===== src/rtl/div_result_bcd_display.sv =====
// div_result_bcd_display
// Accepts one quotient/remainder pair from the divider, converts both values
// to three BCD digits with an 8-iteration double-dabble engine, holds the
// result and scans it onto a six-digit active-low seven-segment display.

module div_result_bcd_display #(
    parameter int SCAN_DIV = 4
) (
    input  logic        clk,
    input  logic        rst,
    input  logic        in_valid,
    output logic        in_ready,
    input  logic [7:0]  quo,
    input  logic [7:0]  rem,
    output logic        out_valid,
    output logic [11:0] quo_bcd,
    output logic [11:0] rem_bcd,
    output logic [6:0]  seg,
    output logic [5:0]  an
);

    // Counter width is kept at one bit minimum so SCAN_DIV=1 still builds.
    localparam int CNT_W = (SCAN_DIV > 1) ? $clog2(SCAN_DIV) : 1;
    localparam logic [CNT_W-1:0] CNT_LAST = CNT_W'(SCAN_DIV - 1);

    typedef enum logic [1:0] {
        IDLE  = 2'd0,
        SHIFT = 2'd1,
        DONE  = 2'd2
    } state_t;

    state_t             state_r;
    logic [19:0]        quo_work_r;
    logic [19:0]        rem_work_r;
    logic [2:0]         iter_r;
    logic [11:0]        quo_bcd_r;
    logic [11:0]        rem_bcd_r;
    logic               in_ready_r;
    logic               out_valid_r;
    logic [CNT_W-1:0]   scan_cnt_r;
    logic [2:0]         scan_idx_r;
    logic [3:0]         digit_s;
    logic [19:0]        quo_next_s;
    logic [19:0]        rem_next_s;

    // One double-dabble iteration on {bcd[11:0], bin[7:0]}:
    // add 3 to each BCD nibble >= 5, then shift the whole word left.
    function automatic logic [19:0] dabble_step(input logic [19:0] w);
        logic [19:0] a;
        a = w;
        for (int i = 0; i < 3; i++) begin
            if (a[8 + 4*i +: 4] >= 4'd5) begin
                a[8 + 4*i +: 4] = a[8 + 4*i +: 4] + 4'd3;
            end else begin
                a[8 + 4*i +: 4] = a[8 + 4*i +: 4];
            end
        end
        return {a[18:0], 1'b0};
    endfunction

    // Active-low gfedcba pattern for one BCD digit; non-decimal codes blank.
    function automatic logic [6:0] seg_decode(input logic [3:0] d);
        logic [6:0] s;
        case (d)
            4'd0:    s = 7'b1000000;
            4'd1:    s = 7'b1111001;
            4'd2:    s = 7'b0100100;
            4'd3:    s = 7'b0110000;
            4'd4:    s = 7'b0011001;
            4'd5:    s = 7'b0010010;
            4'd6:    s = 7'b0000010;
            4'd7:    s = 7'b1111000;
            4'd8:    s = 7'b0000000;
            4'd9:    s = 7'b0010000;
            default: s = 7'b1111111;
        endcase
        return s;
    endfunction

    // Next value of both working registers for the current iteration.
    always_comb begin
        quo_next_s = dabble_step(quo_work_r);
        rem_next_s = dabble_step(rem_work_r);
    end

    // Conversion FSM: accept in IDLE, iterate 8 times in SHIFT, pulse in DONE.
    always_ff @(posedge clk) begin
        if (rst) begin
            state_r     <= IDLE;
            quo_work_r  <= 20'd0;
            rem_work_r  <= 20'd0;
            iter_r      <= 3'd0;
            quo_bcd_r   <= 12'd0;
            rem_bcd_r   <= 12'd0;
            in_ready_r  <= 1'b1;
            out_valid_r <= 1'b0;
        end else begin
            case (state_r)
                IDLE: begin
                    out_valid_r <= 1'b0;
                    if (in_valid) begin
                        quo_work_r <= {12'd0, quo};
                        rem_work_r <= {12'd0, rem};
                        iter_r     <= 3'd0;
                        in_ready_r <= 1'b0;
                        state_r    <= SHIFT;
                    end else begin
                        in_ready_r <= 1'b1;
                    end
                end
                SHIFT: begin
                    quo_work_r <= quo_next_s;
                    rem_work_r <= rem_next_s;
                    iter_r     <= iter_r + 3'd1;
                    if (iter_r == 3'd7) begin
                        quo_bcd_r   <= quo_next_s[19:8];
                        rem_bcd_r   <= rem_next_s[19:8];
                        out_valid_r <= 1'b1;
                        state_r     <= DONE;
                    end else begin
                        out_valid_r <= 1'b0;
                    end
                end
                DONE: begin
                    out_valid_r <= 1'b0;
                    in_ready_r  <= 1'b1;
                    state_r     <= IDLE;
                end
                default: begin
                    out_valid_r <= 1'b0;
                    in_ready_r  <= 1'b1;
                    state_r     <= IDLE;
                end
            endcase
        end
    end

    // Free-running display scan: each digit is enabled for SCAN_DIV cycles.
    always_ff @(posedge clk) begin
        if (rst) begin
            scan_cnt_r <= '0;
            scan_idx_r <= 3'd0;
        end else if (scan_cnt_r == CNT_LAST) begin
            scan_cnt_r <= '0;
            scan_idx_r <= (scan_idx_r == 3'd5) ? 3'd0 : scan_idx_r + 3'd1;
        end else begin
            scan_cnt_r <= scan_cnt_r + CNT_W'(1);
        end
    end

    // Select the held digit addressed by the scan index.
    always_comb begin
        digit_s = 4'hF;
        case (scan_idx_r)
            3'd0:    digit_s = rem_bcd_r[3:0];
            3'd1:    digit_s = rem_bcd_r[7:4];
            3'd2:    digit_s = rem_bcd_r[11:8];
            3'd3:    digit_s = quo_bcd_r[3:0];
            3'd4:    digit_s = quo_bcd_r[7:4];
            3'd5:    digit_s = quo_bcd_r[11:8];
            default: digit_s = 4'hF;
        endcase
    end

    // Digit enable and segment drive, decoded from the registered index.
    always_comb begin
        an  = ~(6'b000001 << scan_idx_r);
        seg = seg_decode(digit_s);
    end

    assign in_ready  = in_ready_r;
    assign out_valid = out_valid_r;
    assign quo_bcd   = quo_bcd_r;
    assign rem_bcd   = rem_bcd_r;

endmodule

===== config.mk =====
export PLATFORM = asap7
export DESIGN_NAME = div_result_bcd_display
export DESIGN_NICKNAME = d
export VERILOG_FILES = /design/src/rtl/div_result_bcd_display.sv
export SDC_FILE = /design/constraint.sdc
export NUM_CORES = 1
export LEC_CHECK = 0
export ABC_AREA = 1
export ABC_CLOCK_PERIOD_IN_PS = 250
export BUFFER_PORTS_ARGS = -buffer_cell BUFx2_ASAP7_75t_R
export CAP_MARGIN = 20
export CORE_AREA = 2 2 12.5 12.7
export CORNER = BC
export CTS_CLUSTER_SIZE = 25
export DETAILED_ROUTE_END_ITERATION = 12
export DIE_AREA = 0 0 14.5 14.7
export GPL_TIMING_DRIVEN = 0
export PLACE_DENSITY = 0.8
export SLEW_MARGIN = 40
export SYNTH_ARGS = -nofsm -noshare
export SYNTH_HDL_FRONTEND = slang
export SYNTH_SLANG_ARGS = --single-unit

===== constraint.sdc =====
# times in ps, capacitances in fF
create_clock -name clk -period 250 [get_ports clk]
set_clock_uncertainty 5 [all_clocks]
set_input_delay 12.5 -clock clk [delete_from_list [all_inputs] [get_ports clk]]
set_output_delay 12.5 -clock clk [all_outputs]
set_load 5 [all_outputs]

After elaboration in Yosys (flattened, before gate mapping)

Memory sizes are Yosys's and may differ from the RTL's.
Cells that the tools add are included.

Latch bits: 0
Bits of input ports: 19
RAM bits: 0
Memories kept: 1
Bits in read-only memories: 112
Bits in registers: 76

Memory list:

| name             | depth | bits a word | rd ports | clocked after memory_dff | wr ports | RTL line | RTL |
|---|---|---|---|---|---|---|---|
| (name not given) | 16    | 7           | 1        | 0                        | 0        | 64       | `case (d)` |

Divide/modulo/power cells: 0
Mux-type cells: 20
Add/sub/neg operators: 9
Shift operators: 1
Reduce and logical (&&, ||, !) cells: 8
$lt $le $gt $ge: 6
Equal/unequal tests: 10
Multipliers: 0
Bitwise operators: 2

Operators by type and width:

| cell                                                              | number |
|---|---|
| one-hot mux 20 bit (2 select lines)                               | 2 |
| two-way mux 20 bit                                                | 2 |
| greater-or-equal comparator 4 x 3 -> 1 bit, second input constant | 6 |
| one-hot mux 4 bit (6 select lines)                                | 1 |
| adder 4 x 2 -> 4 bit, second input constant                       | 4 |
| two-way mux 4 bit                                                 | 4 |
| two-way mux 3 bit                                                 | 4 |
| equality test 3 bit, second input constant                        | 3 |
| adder 3 x 1 -> 3 bit, second input constant                       | 2 |
| adder 3 x 2 -> 3 bit, second input constant                       | 2 |
| equality test 3 x 2 -> 1 bit, second input constant               | 2 |
| NOT 6 bit                                                         | 1 |
| one-hot mux 3 bit (2 select lines)                                | 1 |
| AND reduction 2 bit                                               | 3 |
| << shifter 1 x 3 -> 6 bit, first input constant                   | 1 |
| two-way mux 2 bit                                                 | 2 |
| != test 2 bit, second input constant                              | 2 |
| one-hot mux 2 bit (2 select lines)                                | 1 |
| OR reduction 2 bit                                                | 2 |
| equality test 3 x 1 -> 1 bit, second input constant               | 1 |
| logical NOT 3 bit                                                 | 1 |
| adder 2 x 1 -> 2 bit, second input constant                       | 1 |
| equality test 2 x 1 -> 1 bit, second input constant               | 1 |
| equality test 2 bit, second input constant                        | 1 |
| 5 further kinds                                                   | 6 |

Depth between registers and ports, before layout

Gate-level depths: netlist of the first run.

Word-level depth: 3
Depth in mapped cells: 12
Gate-level depth less buffers: 10

Worst setup path after synthesis of the first run

OpenSTA, ideal clock, no wires.

Kind: reg-to-output
Start point: register scan_idx_r[0]
End point: output port seg[0]
Arrival time: 197.9 ps
Path slack: 34.6 ps
Stages on the path, launching flop included: 11
Path buffers: 1
Cell sequence: DFFHQNx1 -> BUFx12f -> INVx5 -> NAND2x2 -> NOR2x2 -> INVx2 -> OA21x2 -> NAND2x1 -> NOR2x2 -> NAND2x1 -> XOR2x2

Longest elaborated chain between the ends: 3
Elaborated cells between the ends (all ways): 8
Those cells by class: eq/ne (5); mux (1); reduce/logical (1); memory (1)

RTL lines:

| what                                        | RTL line | RTL |
|---|---|---|
| from (decl)                                 | 41       | `logic [2:0] scan_idx_r;` |
| from (signal assigned)                      | 145      | `scan_idx_r <= (scan_idx_r == 3'd5) ? 3'd0 : scan_idx_r + 3'd1;` |
| equality test 3 bit (tied with other cells) | 154      | `case (scan_idx_r)` |
| one-hot mux 4 bit (6 select lines) (*)      | 154      |  |
| memory (16 x 7 bit) (*)                     | -        |  |
| to (decl)                                   | 18       | `output logic [6:0] seg,` |

Every way passes the cells marked *; elsewhere a longest branch is shown, timed or not.

Final worst setup path of the first run

Same ends and word-level chain as after synthesis.

==> results of run 1 <==
## through the flow
stage          utilization, %  setup slack (ps)  hold slack [ps]
2_1_floorplan               -              34.6             23.2
3_3_place_gp             63.0              15.3             31.9
3_5_place_dp             63.0              12.1             31.7
4_1_cts                  67.9             -29.3            0.119
5_1_grt                  68.1             -39.6           0.0306
6_report                 68.1             -27.3             1.26
## metal layers
layer  vias up  routed length [microns]
M1        1831                        -
M2        2445                      482
M5           0                       32
M3         260                      646
M7           -                        0
M6           0                        0
M4          34                      134
## flip-flops by register name (all words and copies together), names as in the netlist
name / flops
quo_work_r: 20
rem_work_r: 20
quo_bcd: 12
rem_bcd: 12
iter_r: 3
scan_idx_r: 3
scan_cnt_r: 2
state_r: 2
in_ready: 1
out_valid: 1
## logic make-up after synthesis
logic type	count (synthesis)	synth area share, %
compound gates	128	23.3
buf+inv	110	10.1
simple gates	174	28.4
xor+xnor	11	2.81
flops	76	35.4
## tightest hold or removal path: cells and delay by family
kind | cells | cell delay (ps)
AND/OR/NAND/NOR | 1 | 7
buffers and inverters | 2 | 23
AO/OA/AOI/OAI | 2 | 24
## worst max path at each step
stage               endpoint           from  depth (start not counted)
floorplan             seg[0]  scan_idx_r[0]                         10
detailed placement    seg[1]  scan_idx_r[0]                         11
global route          seg[3]  scan_idx_r[0]                         12
global placement      seg[2]  scan_idx_r[1]                         12
CTS                   seg[0]  scan_idx_r[0]                         11
finish                seg[0]  scan_idx_r[0]                         11
## power breakdown
group / internal, mW / switching [mW] / total (mW)
combinational: 0.0508 / 0.0616 / 0.112
clock: 0.210 / 0.162 / 0.372
sequential: 0.470 / 0.00763 / 0.477
## cell usage after synthesis
cell type  count  area, sq um
NAND3x1        7         1.12
NOR2x1        43         3.76
AOI21x1       11         1.28
AOI211x1      11         1.92
NAND2x1       43         3.76
INVx2          5        0.292
NOR3x1         8         1.28
NAND2x2        7         1.02
AOI22x1        1        0.146
OA21x2        11         1.12
OR2x2          1       0.0875
NOR2x2        11         1.60
XOR2x2        11         1.76
AO21x1        36         3.15
DFFHQNx1      76         22.2
INVx5          1        0.102
OAI21x1       13         1.52
BUFx6f         2        0.292
NAND3x2        2        0.583
AND3x1         5        0.437
AO32x1        16         1.87
AO22x1         4        0.525
OR4x1          2        0.204
AND2x2        45         3.94
OAI22x1        5        0.729
OA211x2       20         2.33
INVx1         80         3.50
BUFx2         19         1.39
BUFx12f        3        0.787
## final cells by class
cell class,instances,share of cell area [%]
buffer,23,3.02
sequential,76,29.6
timing repair buffer,98,10.3
tap,78,3.04
inverter,86,5.24
clock buffer,16,2.87
multi-input combinational,313,45.9
## repair_timing
action                                  in CTS  in global routing
hold endpoints to repair                    18                  1
setup buffers                               10                  2
gates resized for setup                     17                  0
hold buffers                                28                  1
endpoints found under the setup margin       7                  7
pin swaps                                   14                  4
==> results.md, run 1 <==
- Worst-Skew Late Latency: 47 ps
- Cell area after synthesis: 62.7 sq um
- Crit share post-route: 111%
- Yosys reg bits: 76
- Largest net degree at the start of global routing: 13
- Placed Cells incl. Taps: 634
- Die W: 14.5 microns
- Port bufs: 57
- DR iter-0 viols: 85
- Reg2Reg Setup Slack: 17 ps
- GR Layer Usage M4: 2.91%
- Hold Vio Cnt, Final: 0
- Post-Place Cell Area: 69.1 sq um
- Fin cells: 690
- Clk root buf: BUFx2
- Failing checks: setup timing
- Via Count: 4570
- Worst Path Arrival: 260 ps
- Avg Vias per Cell: 6.62
- Ys Warns: 1
- CTS H-tree lvls: 3
- Post-DRT Antenna Nets: 0
- Wire per inst: 1.88 microns
- Min setup slack post-route: -27.3 ps
- Achievable Freq: 3.61 GHz
- Critical Path RT: 233 ps
- Reg-to-Reg Start: state_r[1]
- Commonest non-fill, non-tap cell in the layout: BUFx2
- Number of cell rows: 39
- Fin crit period: 277 ps
- RR Endpoint: quo_bcd[2]
- Peak VDD IR: 5600 uV
- Final HPWL DP: 993 microns
- Fraction of layout instances using a drive strength above 1: 41.5%
- Clk slew on worst S/H paths: 28 ps
- RD Place Congestion: 0.580
- Syn-to-layout area delta: 19.3%
- Clk sinks: 76
- Leak pwr: 50.9 nW
- FF-to-FF path depth: 7
- Die Footprint: 213 sq um
- Worst hold start: rem[6]
- Slowest Stage Delay on Critical Path: 43 ps
- CTS tree: done
- Hold path depth: 5
- Slew HR: 82.5%
- First-pass GRT wire length: 2.07 mm
- GRT M3 Usage: 15.2%
- Critical path class: flop to primary output
- Hold EP: rem_work_r[6]
- Post-Route WL: 1.30 mm
- RSZ-0062 raised after global routing: yes
- Total power: 0.962 mW
- Max FO, Critical Path: 7
- Yosys cell types: 29
- Global Route Usage Sum: 7.40%
- Finish-stage setup viols: 7
- ANT cells: 0
- Initial core utilization: 57.1%
- Worst Hold Class: input port to flop
- Pwr dens: 12900 nW/um^2
- Buffers & Inverters on Critical Path: 3
- Number of global-route vias before repair: 4281
- DIE HEIGHT: 14.7 microns
- CTS Buffer Depth: 2
- Crit start category: flop
- CTS Buf Count: 9
- Busiest grt layer: M2
- Syn nets: 518
- Filler Cell Count: 565
- Layout Nets: 626
- Area of the multi-input gates: 34.3 sq um
- Crit. End Element: primary output
- Final instance area: 74.8 sq um
- Syn avg cell area: 0.126 sq um
- Total gr overflow: 0
- Register area share after synthesis: 35.4%
- IO Pins: 58
- Least-Margin Pin Slew: 55.9 ps
- Commonest non-fill, non-tap cells in the layout: BUFx2, INVx1, DFFHQNx1
- Max cap viols: 0
- Max-slew violations: 0
- Cell family with most CP delay: simple AND/OR/NAND/NOR gates
- Setup TNS Final: -181 ps
- Gate Count Post-Synth: 499
- Residual DRC: 0
- Register Area: 22.2 sq um
- M2 GRT Util: 16.0%
- DRT Pass-1 Iters: 3
- Crit path cell chain: BUFx12 > NAND2x2 > BUFx3 > NOR3x1 > NOR2x1 > NAND2x1 > NOR2x2 > NAND2x2 > NAND2x2 > XOR2x2 > BUFx6f
- Slowest library cell on the worst path: DFFHQNx1
- Placeable core region: 110 sq um
- Crit-path most repeated cell: NAND2x2
- Status: finished with violations
Note: power is estimated with default switching activity, not from simulation.
==> run 2, diff against run 1 <==
--- a/config.mk
+++ b/config.mk
@@ -5,15 +5,14 @@
 export SDC_FILE = /design/constraint.sdc
 export NUM_CORES = 1
 export LEC_CHECK = 0
-export ABC_AREA = 1
-export ABC_CLOCK_PERIOD_IN_PS = 250
+export ABC_CLOCK_PERIOD_IN_PS = 272
 export BUFFER_PORTS_ARGS = -buffer_cell BUFx2_ASAP7_75t_R
 export CAP_MARGIN = 20
-export CORE_AREA = 2 2 12.5 12.7
+export CORE_AREA = 2 2 12.2 12.4
 export CORNER = BC
 export CTS_CLUSTER_SIZE = 25
 export DETAILED_ROUTE_END_ITERATION = 12
-export DIE_AREA = 0 0 14.5 14.7
+export DIE_AREA = 0 0 14.2 14.4
 export GPL_TIMING_DRIVEN = 0
 export PLACE_DENSITY = 0.8
 export SLEW_MARGIN = 40
==> constraint.sdc (replaced) <==
# times in ps, capacitances in fF
create_clock -name clk -period 272 [get_ports clk]
set_clock_uncertainty 5 [all_clocks]
set_input_delay 13.6 -clock clk [delete_from_list [all_inputs] [get_ports clk]]
set_output_delay 13.6 -clock clk [all_outputs]
set_load 5 [all_outputs]
==> results.md, run 2 <==
- Fin crit period: 280 ps
- Top-area cell type share of the netlist area: 37.7% (+2.3 points)
- Fraction of registers with async set or reset after synthesis: 0% (unchanged)
- Yosys cell types: 38 (+31%)
- Setup TNS Final: -28.5 ps (+152 ps)
- IO Pins: 58 (unchanged)
- Top flop regs: quo_work_r x20, rem_work_r x20
- Largest net degree at the start of global routing: 13 (unchanged)
- Syn nets: 466 (-10%)
- Failing checks: setup timing
- CTS tree: done
- Peak VDD IR: 4390 uV (-22%)
- Int Power: 0.657 mW (-10%)
- RSZ-0062 raised after global routing: yes
- Global Route Usage Sum: 7.13% (-0.27 points)
- Register area share after synthesis: 37.7% (+2.3 points)
- CTS Buf Count: 9 (unchanged)
- Post-Route WL: 1.20 mm (-7.5%)
- Die W: 14.2 microns (-2.1%)
- Yosys top cell by area: DFFHQNx1
- Count leader, synth: DFFHQNx1
- DIE HEIGHT: 14.4 microns (-2.0%)
- Wire per inst: 1.88 microns (+0.21%)
- Final instance area: 71.3 sq um (-4.7%)
- Critical Path RT: 253 ps (+21 ps)
- Seq pwr share: 50.7% (+1.1 points)
- DR iter-0 viols: 106 (+25%)
- Hold slack final: 1.52 ps (+0.255 ps)
- Finish-stage setup viols: 5 (-2)
- Achievable Freq: 3.57 GHz
- Syn-to-layout area delta: 21.2%
- Post-Place Cell Area: 65.1 sq um (-5.8%)
- Clk root buf: BUFx2
- Buffers & Inverters on Critical Path: 2 (-1)
- Pwr dens: 12200 nW/um^2 (-4.9%)
- Commonest cells in the netlist: DFFHQNx1, INVx1, NAND2x1
- Initial core utilization: 58.3% (+1.2 points)
- Crit-path most repeated cell: BUFx6f
- Placeable core region: 101 sq um (-8.1%)
- Clk slew on worst S/H paths: 28 ps (about the same)
- CTS H-tree lvls: 3 (unchanged)
- Net Sw Frac: 24.6% (+0.60 points)
- Routed length on M4: 113 microns (-16%)
- Util after Layout: 70.6% (+2.5 points)
- Post-DRT Antenna Nets: 0 (unchanged)
- Leak pwr: 48.7 nW (-4.4%)
- Crit share post-route: 103%
- Top cells by area, synth: DFFHQNx1, OAI22x1, NAND2x1
- Slowest library cell on the worst path: DFFHQNx2
- Combinational share of power: 11.5% (-0.2 points)
- Clk sinks: 76 (unchanged)
- RD Place Congestion: 0.582 (+0.34%)
- Avg Vias per Cell: 6.84 (+3.3%)
- Die Footprint: 204 sq um (-4.1%)
- Crit path cell chain: BUFx6f > AND2x2 > AO21x1 > AO221x2 > AND4x1 > OR4x2 > BUFx6f
- Residual DRC: 0 (unchanged)
- Crit start category: flop
- Commonest non-fill, non-tap cells in the layout: BUFx2, DFFHQNx1, INVx1
- Hold Vio Cnt, Final: 0 (unchanged)
- Setup WS pre-CTS: 34.2 ps (+22.0 ps)
- Via Count: 4358 (-4.6%)
- Max-slew violations: 0 (unchanged)
- Cell area after synthesis: 58.8 sq um (-6.2%)
- DRT Pass-1 Iters: 4 (+1)
- Commonest non-fill, non-tap cell in the layout: BUFx2
- Ys Warns: 1 (unchanged)
- Number of cell rows: 37 (-5.1%)
- Max FO, Critical Path: 8 (+1)
- Min setup slack post-route: -8.48 ps (+18.8 ps)
- Max cap viols: 0 (unchanged)
- Final HPWL DP: 896 microns (-9.8%)
- Slew HR: 81.8% (-0.69 points)
- Critical path class: flop to primary output
- Fraction of layout instances using a drive strength above 1: 48.3% (+6.8 points)
- Crit. End Element: primary output
- Worst Hold Class: input port to flop
- Least-Margin Pin Slew: 58.1 ps (+2.22 ps)
- NetSw: 0.214 mW (-7.1%)
- Port bufs: 57 (unchanged)
- Clk pwr share: 37.8% (-0.9 points)
- Worst Path Arrival: 262 ps (+2 ps)
- CTS Buffer Depth: 2 (unchanged)
- Primary FF master, synth: DFFHQNx1
- Slowest Stage Delay on Critical Path: 59 ps (+16 ps)
- Status: finished with violations
- First-pass GRT wire length: 1.92 mm (-7.1%)
- Total gr overflow: 0 (unchanged)
- Gate Count Post-Synth: 447 (-10%)
- Worst-Skew Late Latency: 48 ps (about the same)
- Cell family with most CP delay: simple AND/OR/NAND/NOR gates
- ANT cells: 0 (unchanged)
- Syn avg cell area: 0.132 sq um (+4.7%)
- Number of global-route vias before repair: 4024 (-6.0%)
- M3 wire len: 585 microns (-9.4%)
- Layout Nets: 578 (-7.7%)
- Yosys reg bits: 76 (unchanged)
- M2 Wirelength: 468 microns (-2.9%)
## run 2: cell count changes after synthesis, sizes merged, moves of 10 or more
cell   previous run  this run
OR3               0        17
OAI22             5        24
OA21             11        32
AO32             16         2
XNOR2             0        10
NOR2             54        21
OR2               1        14
INV              86        49
AND2             45        32
## run 2: power by group through the flow
stage / clock network (mW) / registers [mW] / logic [mW]
6_report: 0.329 / 0.442 / 0.100
5_1_grt: 0.342 / 0.443 / 0.105
4_1_cts: 0.329 / 0.442 / 0.0984
3_5_place_dp: 0 / 0.458 / 0.0867
3_3_place_gp: 0 / 0.458 / 0.0860
2_1_floorplan: 0 / 0.457 / 0.0701
## run 2: final timing paths
kind | slack [ps] | cells past startpoint | from | to
max | -8 | 7 | scan_idx_r[0] | seg[3]
min | 2 | 5 | quo[1] | quo_work_r[1]
max reg2reg | 43 | 7 | state_r[0] | rem_work_r[2]
min reg2reg | 31 | 1 | in_ready | in_ready
## run 2: stage by stage
| stage | total power, mW | instances |
|---|---|---|
| 3_3_place_gp | 0.544 | 578 |
| 5_1_grt | 0.890 | 637 |
| 6_report | 0.871 | 637 |
| 2_1_floorplan | 0.527 | 447 |
| 4_1_cts | 0.869 | 630 |
| 3_5_place_dp | 0.545 | 578 |
## run 2: kinds of logic (layout without fill, tap and decap cells)
family | Yosys count | count (layout) | synth area share, %
and+or+nand+nor | 139 | 139 | 21.7
buffers and inverters | 77 | 193 | 7.69
DFF | 76 | 76 | 37.7
xor gates and xnor gates | 12 | 12 | 3.27
AOI/OAI and AO/OA | 143 | 143 | 29.6
## run 2: layer usage
layer | vias to the layer above | GRT usage (%) | part of all wire [%]
M7 | - | 0 | 0
M6 | 0 | 0 | 0
M5 | 0 | 1.95 | 2.7
M4 | 35 | 2.21 | 9.4
M3 | 207 | 14.4 | 49
M2 | 2366 | 16.1 | 39
M1 | 1750 | - | -
## run 2: timing repair
item                                    in CTS  in global routing
pin swaps                                    6                  8
endpoints found under the setup margin       6                  7
hold buffers                                26                  5
hold endpoints to repair                    20                  5
setup buffers                               12                  2
gates resized for setup                     27                  2
## run 2: cell type report
cell class	instances	area (sq um)
fill	531	29.6
multi-input combinational	294	32.3
clock buffer	14	1.91
timing repair buffer	102	8.09
inverter	49	2.23
clock inverter	1	0.0729
sequential	76	22.2
buffer	27	2.35
tap	74	2.16
## run 2: worst register-to-register path, stage delays in order, from the launching register on
cell      delay, ps
DFFHQNx1         57
INVx1            27
NAND2x1          32
BUFx2            36
NAND2x1          10
OA211x2          28
AOI211x1         11
BUFx2            16
==> run 3, diff against run 2 <==
--- a/config.mk
+++ b/config.mk
@@ -8,13 +8,14 @@
 export ABC_CLOCK_PERIOD_IN_PS = 272
 export BUFFER_PORTS_ARGS = -buffer_cell BUFx2_ASAP7_75t_R
 export CAP_MARGIN = 20
-export CORE_AREA = 2 2 12.2 12.4
+export CORE_AREA = 2 2 12.9 13.1
 export CORNER = BC
+export CTS_CLUSTER_DIAMETER = 25
 export CTS_CLUSTER_SIZE = 25
 export DETAILED_ROUTE_END_ITERATION = 12
-export DIE_AREA = 0 0 14.2 14.4
+export DIE_AREA = 0 0 14.9 15.1
 export GPL_TIMING_DRIVEN = 0
-export PLACE_DENSITY = 0.8
+export PLACE_DENSITY = 0.72
 export SLEW_MARGIN = 40
 export SYNTH_ARGS = -nofsm -noshare
 export SYNTH_HDL_FRONTEND = slang
==> results.md, run 3 (synthesis results as in run 2) <==
- Status: finished with violations
- Failing checks: setup timing
- Post-DRT Antenna Nets: 0 (unchanged)
- Worst Path Arrival: 262 ps (about the same)
- Worst Hold Class: input port to flop
- DR iter-0 viols: 110 (+3.8%)
- DIE HEIGHT: 15.1 microns (+4.9%)
- Clk slew on worst S/H paths: 19 ps (-9 ps)
- Initial core utilization: 50.4% (-7.9 points)
- Max-slew violations: 0 (unchanged)
- FF-to-FF path depth: 7 (unchanged)
- First-pass GRT wire length: 1.95 mm (+1.8%)
- Net Sw Frac: 25.2% (+0.63 points)
- Crit. End Element: primary output
- CTS tree: done
- Int Power: 0.655 mW (-0.23%)
- Syn-to-layout area delta: 20.5%
- Crit share post-route: 103% (+0.23 points)
- Layout Nets: 571 (-1.2%)
- Clk sinks: 76 (unchanged)
- RSZ-0062 raised after global routing: yes
- Avg Vias per Cell: 6.64 (-3.0%)
- Post-Route WL: 1.26 mm (+5.1%)
- Combinational share of power: 11.3% (-0.2 points)
- Number of cell rows: 40 (+8.1%)
- Fin cells: 637 (unchanged)
- Clk pwr share: 38.3% (+0.5 points)
- CTS Buf Count: 9 (unchanged)
- Max cap viols: 0 (unchanged)
- Least-Margin Pin Slew: 58.3 ps (+0.233 ps)
- Pwr dens: 12400 nW/um^2 (+1.2%)
- Via Count: 4227 (-3.0%)
- Commonest non-fill, non-tap cell in the layout: BUFx2
- Residual DRC: 0 (unchanged)
- Slew HR: 81.8% (about the same)
- Placeable core region: 117 sq um (+16%)
- Worst-Skew Late Latency: 48 ps (about the same)
- Achievable Freq: 3.56 GHz (-0.22%)
- Peak VDD IR: 5690 uV (+30%)
- Finish-stage setup viols: 5 (unchanged)
- Placed Cells incl. Taps: 584 (+1.0%)
- Hold path depth: 5 (unchanged)
- ANT cells: 0 (unchanged)
- Largest net degree at the start of global routing: 14 (+1)
- Final HPWL DP: 945 microns (+5.5%)
- DRT Pass-1 Iters: 4 (unchanged)
- Max FO, Critical Path: 7 (-1)
- Die W: 14.9 microns (+4.9%)
- Fraction of layout instances using a drive strength above 1: 47.2% (-1.1 points)
- Die Footprint: 225 sq um (+10%)
- Total gr overflow: 0 (unchanged)
- Critical Path RT: 253 ps (about the same)
- CTS Buffer Depth: 2 (unchanged)
- Clk root buf: BUFx4
- Commonest non-fill, non-tap cells in the layout: BUFx2, DFFHQNx1, INVx1
- Setup WS pre-CTS: 31.7 ps (-2.44 ps)
- Hold EP: quo_work_r[1]
- CTS H-tree lvls: 3 (unchanged)
- Seq pwr share: 50.5% (-0.2 points)
- Crit start category: flop
- Reg2Reg Setup Slack: 44 ps (about the same)
- Reg-to-Reg Start: state_r[0]
- Top flop regs: quo_work_r x20, rem_work_r x20
- RR Endpoint: rem_work_r[2]
- Wire per inst: 1.98 microns (+5.1%)
- IO Pins: 58 (unchanged)
- Critical path class: flop to primary output
- Port bufs: 57 (unchanged)
- NetSw: 0.221 mW (+3.2%)
- Fin crit period: 281 ps (+0.613 ps)
- Filler Cell Count: 606 (+14%)
- Leak pwr: 48.2 nW (-1.1%)
- RD Place Congestion: 0.557 (-4.3%)
- Global Route Usage Sum: 6.63% (-0.50 points)
- Hold Vio Cnt, Final: 0 (unchanged)
- Number of global-route vias before repair: 3859 (-4.1%)
- Worst hold start: quo[1]
- Min setup slack post-route: -9.09 ps (-0.613 ps)
==> run 3: cell types whose count changed in the layout (fill, tap and decap cells not counted), sizes merged <==
cell	previous run	this run
INV	50	52
BUF	143	135
==> run 3: worst max-delay path by stage <==
stage / startpoint / endpoint / depth (start not counted) / slack (ps)
2_1_floorplan: scan_idx_r[2] / seg[3] / 8 / 54
3_3_place_gp: scan_idx_r[0] / seg[3] / 8 / 32
3_5_place_dp: scan_idx_r[0] / seg[3] / 8 / 32
4_1_cts: scan_idx_r[0] / seg[3] / 9 / -9
5_1_grt: scan_idx_r[0] / seg[3] / 9 / -16
6_report: scan_idx_r[0] / seg[3] / 9 / -9
==> run 3: routing by layer <==
layer  part of all wire [%]  global-route usage (%)  up-vias  wire length [microns]
M5                      2.2                    1.95        0                     28
M7                        0                       0        -                      0
M6                        0                       0        0                      0
M1                        -                       -     1737                      -
M3                       48                    13.3      220                    608
M2                       42                    14.9     2239                    523
M4                      7.9                    2.04       31                     99
==> run 3: cell type report <==
class / instances / area, sq um / share of cell area, %
buffer: 27 / 2.35 / 3.31
clock buffer: 13 / 1.82 / 2.57
clock inverter: 3 / 0.277 / 0.391
inverter: 49 / 2.25 / 3.17
multi-input combinational: 294 / 32.1 / 45.3
sequential: 76 / 22.2 / 31.3
tap: 80 / 2.33 / 3.29
timing repair buffer: 95 / 7.52 / 10.6
==> run 3: repair_timing <==
action / CTS / global route
pin swaps: 3 / 6
endpoints found under the hold margin: 20 / 3
setup buffers: 7 / 4
gates resized for setup: 16 / 4
cloned: 1 / 0
hold buffers: 23 / 3
endpoints found under the setup margin: 6 / 7
==> run 3: worst max-delay path: stages (launching register included) <==
cell and delay (ps):
DFFHQNx2 53, BUFx3 18, OR3x1 11, OA21x2 16
OAI22x1 11, OR3x1 25, BUFx6f 15, OA21x2 18
OR4x2 32, BUFx6f 15
==> run 3: metrics by stage <==
step / hold slack (ps) / area [sq um] / setup TNS [ps] / util [%] / power, mW
after floorplan: 18.1 / 58.8 / 0 / - / 0.527
after global placement: 29.7 / 65.3 / 0 / 56.0 / 0.545
after detailed placement: 30.2 / 65.3 / 0 / 56.0 / 0.545
after CTS: 1.24 / 70.2 / -25.8 / 60.2 / 0.877
after global routing: 0.533 / 70.9 / -70.4 / 60.8 / 0.897
final: 2.01 / 70.9 / -21.7 / 60.8 / 0.877
==> run 3: power by group through the flow <==
stage / sequential, mW / clock, mW / combinational, mW
5_1_grt: 0.443 / 0.352 / 0.103
4_1_cts: 0.443 / 0.338 / 0.0969
3_5_place_dp: 0.458 / 0 / 0.0872
3_3_place_gp: 0.458 / 0 / 0.0868
6_report: 0.442 / 0.336 / 0.0986
2_1_floorplan: 0.457 / 0 / 0.0701
